--- src/rtl/synth_pkg.sv ---
// synth_pkg: definitions shared by the synth core's PWM transmitter and the
// pwm_demod receiver, so both sides agree on width and period.
//   SYNTH_WIDTH    - default sample width used by the synth core
//   demod_state_t  - receiver FSM states (ACQ: searching, RUN: tracking edges)
//   pwm_period()   - PWM period in clocks for a given sample width (2**width)
package synth_pkg;

  localparam int SYNTH_WIDTH = 8;

  typedef enum logic {
    ACQ = 1'b0,
    RUN = 1'b1
  } demod_state_t;

  function automatic int pwm_period(input int width);
    return 1 << width;
  endfunction

endpackage

--- src/rtl/pwm_sync.sv ---
// pwm_sync: brings the asynchronous PWM input into the clk domain and flags
// rising edges.
//   clk    - clock, rising edge
//   rstn   - synchronous active-low reset, clears all three flops
//   pwm_in - asynchronous PWM stream
//   pwm_s  - synchronised PWM level (two flops after pwm_in)
//   rise   - high for one cycle when pwm_s goes 0 -> 1
module pwm_sync (
  input  logic clk,
  input  logic rstn,
  input  logic pwm_in,
  output logic pwm_s,
  output logic rise
);

  logic meta;
  logic pwm_d;

  always_ff @(posedge clk) begin
    if (!rstn) begin
      meta  <= 1'b0;
      pwm_s <= 1'b0;
      pwm_d <= 1'b0;
    end else begin
      meta  <= pwm_in;
      pwm_s <= meta;
      pwm_d <= pwm_s;
    end
  end

  assign rise = pwm_s & ~pwm_d;

endmodule

--- src/rtl/pwm_demod.sv ---
// pwm_demod: recovers one WIDTH-bit sample per PWM period (PERIOD = 2**WIDTH
// clocks) by measuring high-time between consecutive rising edges.
//   clk        - clock, rising edge
//   rstn       - synchronous active-low reset
//   pwm_in     - asynchronous PWM stream
//   sample_o   - recovered sample (held until replaced)
//   valid_o    - sample_o holds an unconsumed sample
//   ready_i    - consumer takes the sample when valid_o & ready_i
//   locked     - LOCK_N consecutive periods of exactly PERIOD clocks seen
//   period_err - one-cycle pulse after a rise that ended a wrong-length period
//   overrun    - sticky: a sample was dropped because the buffer was full
//   state_dbg  - current FSM state
//
// Handshake: a sample transfers on any rising edge where valid_o & ready_i.
// valid_o never drops without a transfer; a new sample arriving while the
// held one is unconsumed is discarded and recorded in overrun.
module pwm_demod
  import synth_pkg::*;
#(
  parameter int WIDTH  = SYNTH_WIDTH,
  parameter int LOCK_N = 4
) (
  input  logic             clk,
  input  logic             rstn,
  input  logic             pwm_in,
  output logic [WIDTH-1:0] sample_o,
  output logic             valid_o,
  input  logic             ready_i,
  output logic             locked,
  output logic             period_err,
  output logic             overrun,
  output demod_state_t     state_dbg
);

  localparam int             PERIOD   = pwm_period(WIDTH);
  localparam logic [WIDTH:0] CNT_ONE  = (WIDTH+1)'(1);
  localparam logic [WIDTH:0] PER_FULL = (WIDTH+1)'(PERIOD);
  // One clock past a full period with no rise means the edge is missing.
  localparam logic [WIDTH:0] PER_TMO  = (WIDTH+1)'(PERIOD + 1);
  localparam logic [3:0]     LOCK_C   = 4'(LOCK_N);

  logic pwm_s;
  logic rise;

  pwm_sync u_sync (
    .clk    (clk),
    .rstn   (rstn),
    .pwm_in (pwm_in),
    .pwm_s  (pwm_s),
    .rise   (rise)
  );

  demod_state_t   state, state_nxt;
  logic [WIDTH:0] per_cnt;
  logic [WIDTH:0] hi_cnt;
  logic [3:0]     good_cnt;

  logic             emit;
  logic [WIDTH-1:0] emit_val;
  logic             err_nxt;
  logic             good_clr;
  logic             good_inc;
  logic             cnt_restart;  // per_cnt/hi_cnt <= 1
  logic             cnt_zero;     // per_cnt/hi_cnt <= 0

  always_comb begin
    state_nxt   = state;
    emit        = 1'b0;
    emit_val    = '0;
    err_nxt     = 1'b0;
    good_clr    = 1'b0;
    good_inc    = 1'b0;
    cnt_restart = 1'b0;
    cnt_zero    = 1'b0;
    case (state)
      ACQ: begin
        if (rise) begin
          // First period after acquisition is partial; measure from here.
          state_nxt   = RUN;
          cnt_restart = 1'b1;
        end else if (per_cnt == PER_FULL) begin
          // Constant level: report 0% or 100%. Reloading 0 makes the
          // free-running cadence PERIOD+1 edges.
          emit     = 1'b1;
          emit_val = {WIDTH{pwm_s}};
          cnt_zero = 1'b1;
        end
      end
      RUN: begin
        if (rise) begin
          cnt_restart = 1'b1;
          if (per_cnt == PER_FULL) begin
            emit     = 1'b1;
            emit_val = hi_cnt[WIDTH-1:0];
            good_inc = 1'b1;
          end else begin
            err_nxt  = 1'b1;
            good_clr = 1'b1;
          end
        end else if (per_cnt == PER_TMO) begin
          emit        = 1'b1;
          emit_val    = {WIDTH{pwm_s}};
          good_clr    = 1'b1;
          cnt_restart = 1'b1;
          state_nxt   = ACQ;
        end
      end
      default: state_nxt = ACQ;
    endcase
  end

  always_ff @(posedge clk) begin
    if (!rstn) begin
      state      <= ACQ;
      per_cnt    <= '0;
      hi_cnt     <= '0;
      good_cnt   <= '0;
      sample_o   <= '0;
      valid_o    <= 1'b0;
      period_err <= 1'b0;
      overrun    <= 1'b0;
    end else begin
      state      <= state_nxt;
      period_err <= err_nxt;

      if (cnt_restart) begin
        per_cnt <= CNT_ONE;
        hi_cnt  <= CNT_ONE;
      end else if (cnt_zero) begin
        per_cnt <= '0;
        hi_cnt  <= '0;
      end else begin
        per_cnt <= per_cnt + CNT_ONE;
        hi_cnt  <= hi_cnt + {{WIDTH{1'b0}}, pwm_s};
      end

      if (good_clr) begin
        good_cnt <= '0;
      end else if (good_inc && (good_cnt != LOCK_C)) begin
        good_cnt <= good_cnt + 4'd1;
      end

      if (emit) begin
        if (!valid_o || ready_i) begin
          sample_o <= emit_val;
          valid_o  <= 1'b1;
        end else begin
          overrun <= 1'b1;
        end
      end else if (ready_i) begin
        valid_o <= 1'b0;
      end
    end
  end

  assign locked    = (good_cnt == LOCK_C);
  assign state_dbg = state;

endmodule

--- config.mk ---
export PLATFORM = asap7
export DESIGN_NAME = pwm_demod
export DESIGN_NICKNAME = d
export VERILOG_FILES = /design/src/rtl/synth_pkg.sv /design/src/rtl/pwm_sync.sv /design/src/rtl/pwm_demod.sv
export SDC_FILE = /design/constraint.sdc
export NUM_CORES = 1
export LEC_CHECK = 0
export BUFFER_PORTS_ARGS = -buffer_cell BUFx2_ASAP7_75t_R
export CAP_MARGIN = 20
export CORE_MARGIN = 0.75
export CORE_UTILIZATION = 60
export CORNER = BC
export CTS_CLUSTER_SIZE = 28
export DETAILED_ROUTE_END_ITERATION = 8
export PLACE_DENSITY_LB_ADDON = 0.2
export SLEW_MARGIN = 20
export SYNTH_ARGS = -nofsm -noshare
export SYNTH_HDL_FRONTEND = slang
export SYNTH_SLANG_ARGS = --single-unit
export TNS_END_PERCENT = 1
--- constraint.sdc ---
# times in ps, capacitances in fF
create_clock -name clk -period 450 [get_ports clk]
set_input_delay 135 -clock clk [delete_from_list [all_inputs] [get_ports clk]]
set_output_delay 135 -clock clk [all_outputs]
set_load 2 [all_outputs]
# == Word-level counts from Yosys, hierarchy flattened ==
# Index checks and enable logic that the tools add are counted.
# classes
n_reduce_logical,10
muxes,30
n_bitwise,5
addsub,3
eq_ne,5
# op_table
op,count
two-way mux 8 bit,5
two-way mux 1 bit,21
"== test 9 bit, second input constant",2
case mux 8 bit (2 select lines),1
adder 9 x 1 -> 9 bit,1
"adder 9 x 1 -> 9 bit, second input constant",1
case mux 1 bit (2 select lines),3
AND reduction 2 bit,3
"adder 4 x 1 -> 4 bit, second input constant",1
"== test 4 x 3 -> 1 bit, second input constant",1
"inequality test 4 x 3 -> 1 bit, second input constant",1
inverter 1 bit,4
AND reduction 3 bit,1
OR reduction 3 bit,1
"inequality test 2 x 1 -> 1 bit, second input constant",1
nonzero test 2 bit,1
OR reduction 2 bit,1
bitwise AND 1 bit,1
logical AND 1 bit,1
zero test 1 bit,1
logical OR 1 bit,1
# word_totals
input_bits,4
output_inout_bits,13
word_cells,66
reg_bits,37

# == Longest topological paths before layout ==
# depth
depth_word,6
depth_mapped,7
ltp_nobuf,5

# == By module ==
# A second synthesis with hierarchy kept.
# hier_totals
hier_cells,195
area_unflattened_um2,25.646
# by_module_without_submodules
module,area_each_um2,cells_each,instances
pwm_demod,24.174,186,1
pwm_sync,1.473,9,1

# == Worst setup path before layout ==
# No wires, ideal clock.
# synth_path
kind,input -> register
from,input ready_i
to,register sample_o[2]
arrival_time_ps,206.7
path_buffers,1
slack_ps,228.1
stages,5
setup_ps,15.2
path_cell_list,INVx1 -> AO221x1 -> BUFx3 -> NAND2x1 -> OA211x2
# synth_between
elab_chain_len,2
# synth_rtl
item,line_no,text
start: declaration,pwm_demod.sv:28,"input logic ready_i,"
logical OR 1 bit,pwm_demod.sv:144,if (!valid_o || ready_i) begin
AND reduction 2 bit (no line),--,
end signal: assignment,pwm_demod.sv:145,sample_o <= emit_val;
end: declaration,pwm_demod.sv:26,"output logic [WIDTH-1:0] sample_o,"
# No other way between the ends.
# A chain may end at the register's enable or synchronous reset.

# == Final worst setup path ==
# layout_path
from,register state (netlist: state_dbg)
to,output state_dbg
# layout_lines
item,line_no,text
start: declaration,pwm_demod.sv:53,"demod_state_t state, state_nxt;"
start signal: assignment,pwm_demod.sv:123,state <= state_nxt;
end: declaration,pwm_demod.sv:32,output demod_state_t state_dbg
# No word-level cell between the ends.

==> summary.md <==
| Metric | Value |
|---|---|
| TritonCTS clock tree | built |
| Ys async rst share | 0% |
| Final hold vios | 0 |
| Initial core utilization | a little over three fifths |
| Post-synthesis simple-gate area fraction | 31.8% |
| Total GRT Usage | 8.26% |
| Mean Syn Cell Area | 0.129 um2 |
| First-pass GRT wire length | 650 um |
| Library cells used by synthesis | 30 |
| Crit Path Max Fanout | 8 |
| Net Count, Synth | between 150 and 200 |
| XOR/XNOR share of the synthesized area | 5.11% |
| WS Path Type | reg2out |
| MaxCap Viol Count | 0 |
| Pre-CTS WS | 201 ps |
| Critical path arrival | around 140 ps |
| Post-synthesis adder-cell area fraction | 0% |
| Max Slew Vio Count | 0 |
| Power density over the cells | approximately 7700 mW/mm2 |
| Most frequent cells in the layout | DFFHQNx1 (36), NAND2x1 (22), BUFx2 (22) |
| Top FF cell, synth | DFFHQNx1 |
| Critical path startpoint | state_dbg$_SDFF_PN0_ |
| Leakage power | 0.0174 uW |
| Gpl congestion | roughly 0.53 |
| Fin crit period | 275 ps |
| Filler cells | around 220 |
| Final WL | 389 um |
| Total Power | ~210 uW |
| Fmax | 3640 MHz |
| Post-CTS Setup Bufs | 0 |
| IO Count | 17 |
| DIE HEIGHT | between 7 and 8 um |
| Post-synthesis cell count | between 150 and 200 |
| Worst-skew pair later-pin latency | 38 ps |
| Final antenna-violating net count | 0 |
| Core area | 39.9 um2 |
| DR vias | 1630 |
| Die Width | roughly 8 um |
| Crit path capture type | primary output |
| Dominant cell type by area after synthesis | DFFHQNx1 |
| Vias in the first global route | between 1500 and 2000 |
| Iter 0 DRT Violations | 37 |
| Final setup vio count | 0 |
| Relative slew slack | 74.9% |
| Row count | 23 |
| Largest net degree at the start of global routing | 17 |
| Avg WL per Cell | 1.53 um |
| Synth Warn # | 1 |
| Final Cycle Share | 61.1% |
| Crit-path slowest cell | DFFHQNx1 |
| HP Class | reg2reg |
| # port buffers | 16 |
| Worst-Margin Slew | around 80 ps |
| Full die area | 63.5 um2 |
| Yosys reg bits | 36 |
| Post-synth top area share | a little over two fifths |
| Root Driver | BUFx2 |
| Post-CTS sizing | 0 |
| H-tree levels | 2 |
| Outcome | finished clean |
| Nets@finish | 213 |
| DR pass1 iterations | 3 |
| GR Overflow Total | 0 |
| Vias per inst | 6.39 |
| Netlist Area Pre-Place | 25.1 um2 |
| Post-route setup slack | 175 ps |
| Register area share after synthesis | 41.8% |
| Final setup TNS | 0 ps |
| RSZ-0062 raised after global routing | false |
| Worst Hold Launch | u_sync.meta$_SDFF_PN0_ |
| CP Cell Sequence | INVx1 -> BUFx2 |
| Startpoint types | flop |
| CP peak stage delay | 57 ps |
| Largest family of logic cells by synthesized area | simple AND/OR/NAND/NOR gates |
| Synthesis-to-layout area growth | 9.76% |
| Worst vdd ir | 0.00231 V |
| RR Startpoint | per_cnt[0]$_SDFF_PN0_ |
| # hold bufs at CTS | 0 |
| # DRC | 0 |
| Clock Path Buffers | 2 |
| Number of buffers created by CTS | 5 |
| Share of layout cells above drive strength 1 | a little over a third |
| Dpl hpwl | 286 um |
| Worst-path clk slew | 22 ps |
| Top cells by area, synth | DFFHQNx1 (42%), NAND2x1 (7.7%), OA211x2 (4.6%), OA21x2 (4.5%), AND3x1 (4.2%) |
| Commonest non-fill, non-tap cell in the layout | DFFHQNx1 |
| Ant. Diodes | 0 |
| Compound-Gate Fraction of Synth Area | 14.4% |
| Skew final | 3.36 ps |
| Critical Path RT | 315 ps |
| CTS sink cnt | 36 |
metrics by stage:
stage	utilization, %	cell area [um2]	cells	hold WS, ps
4_1_cts	69.0	27.5	255	35.2
3_5_place_dp	67.3	26.9	248	34.1
6_report	69.0	27.5	255	35.6
5_1_grt	69.0	27.5	255	37.1
2_1_floorplan	-	25.1	194	32.8
3_3_place_gp	67.3	26.9	248	33.8
worst max-delay path: cells and delay by family (launching register included):
| kind | cells | cell delay [ps] |
|---|---|---|
| flip-flops | 1 | 57 |
| buffers and inverters | 2 | 45 |
synthesized netlist by cell type, types with 2 or more instances:
cell      number
DFFHQNx1      36
NAND2x1       22
INVx1         21
AND3x1        12
NOR2x1        12
OA21x2        11
AND2x2        10
OA211x2       10
OR3x1         10
AND4x1         6
XOR2x2         6
OAI21x1        5
BUFx2          4
OR2x2          4
AO21x1         3
OR4x2          3
AOI21x1        2
BUFx3          2
OR3x4          2
OR4x1          2
XNOR2x2        2
metal layers:
| layer | global-route usage, % | routed length (um) |
|---|---|---|
| M2 | 17.1 | 148 |
| M3 | 17.4 | 199 |
| M4 | 2.69 | 31 |
| M5 | 2.90 | 9 |
| M6 | 0 | 0 |
| M7 | 0 | 0 |
registers in the layout, summed over array words and instances (netlist names):
signal / count
hi_cnt: 8
u_sync.pwm_s: 1
u_sync.meta: 1
per_cnt: 9
valid_o: 1
good_cnt: 4
sample_o: 8
u_sync.pwm_d: 1
overrun: 1
period_err: 1
state_dbg: 1
final timing paths:
path / cells past startpoint / slack (ps) / endpoint
worst max register to register: 5 / 233 / sample_o[2]$_SDFFE_PN0P_
worst max-delay path: 2 / 175 / state_dbg
worst min-delay path: 1 / 36 / u_sync.pwm_s$_SDFF_PN0_
worst min register to register: 1 / 36 / u_sync.pwm_s$_SDFF_PN0_
report_power, final:
part	leakage [uW]	internal, uW	switching (uW)
clock	0.000489	32.8	39.2
combinational	0.0110	6.83	7.02
sequential	0.00591	122	3.81
cell families after synthesis:
family	Yosys count
xor+xnor	8
simple gates	87
flops	36
buf+inv	30
compound gates	33
area by class of cell:
cell class | count | area (um2) | area share [%]
multi-input combinational | 128 | 12.9 | 46.8
tap | 46 | 1.34 | 4.87
sequential | 36 | 10.5 | 38.1
timing repair buffer | 16 | 1.17 | 4.24
inverter | 22 | 0.977 | 3.55
clock buffer | 7 | 0.671 | 2.44
Note: power is estimated with default switching activity, not from simulation.
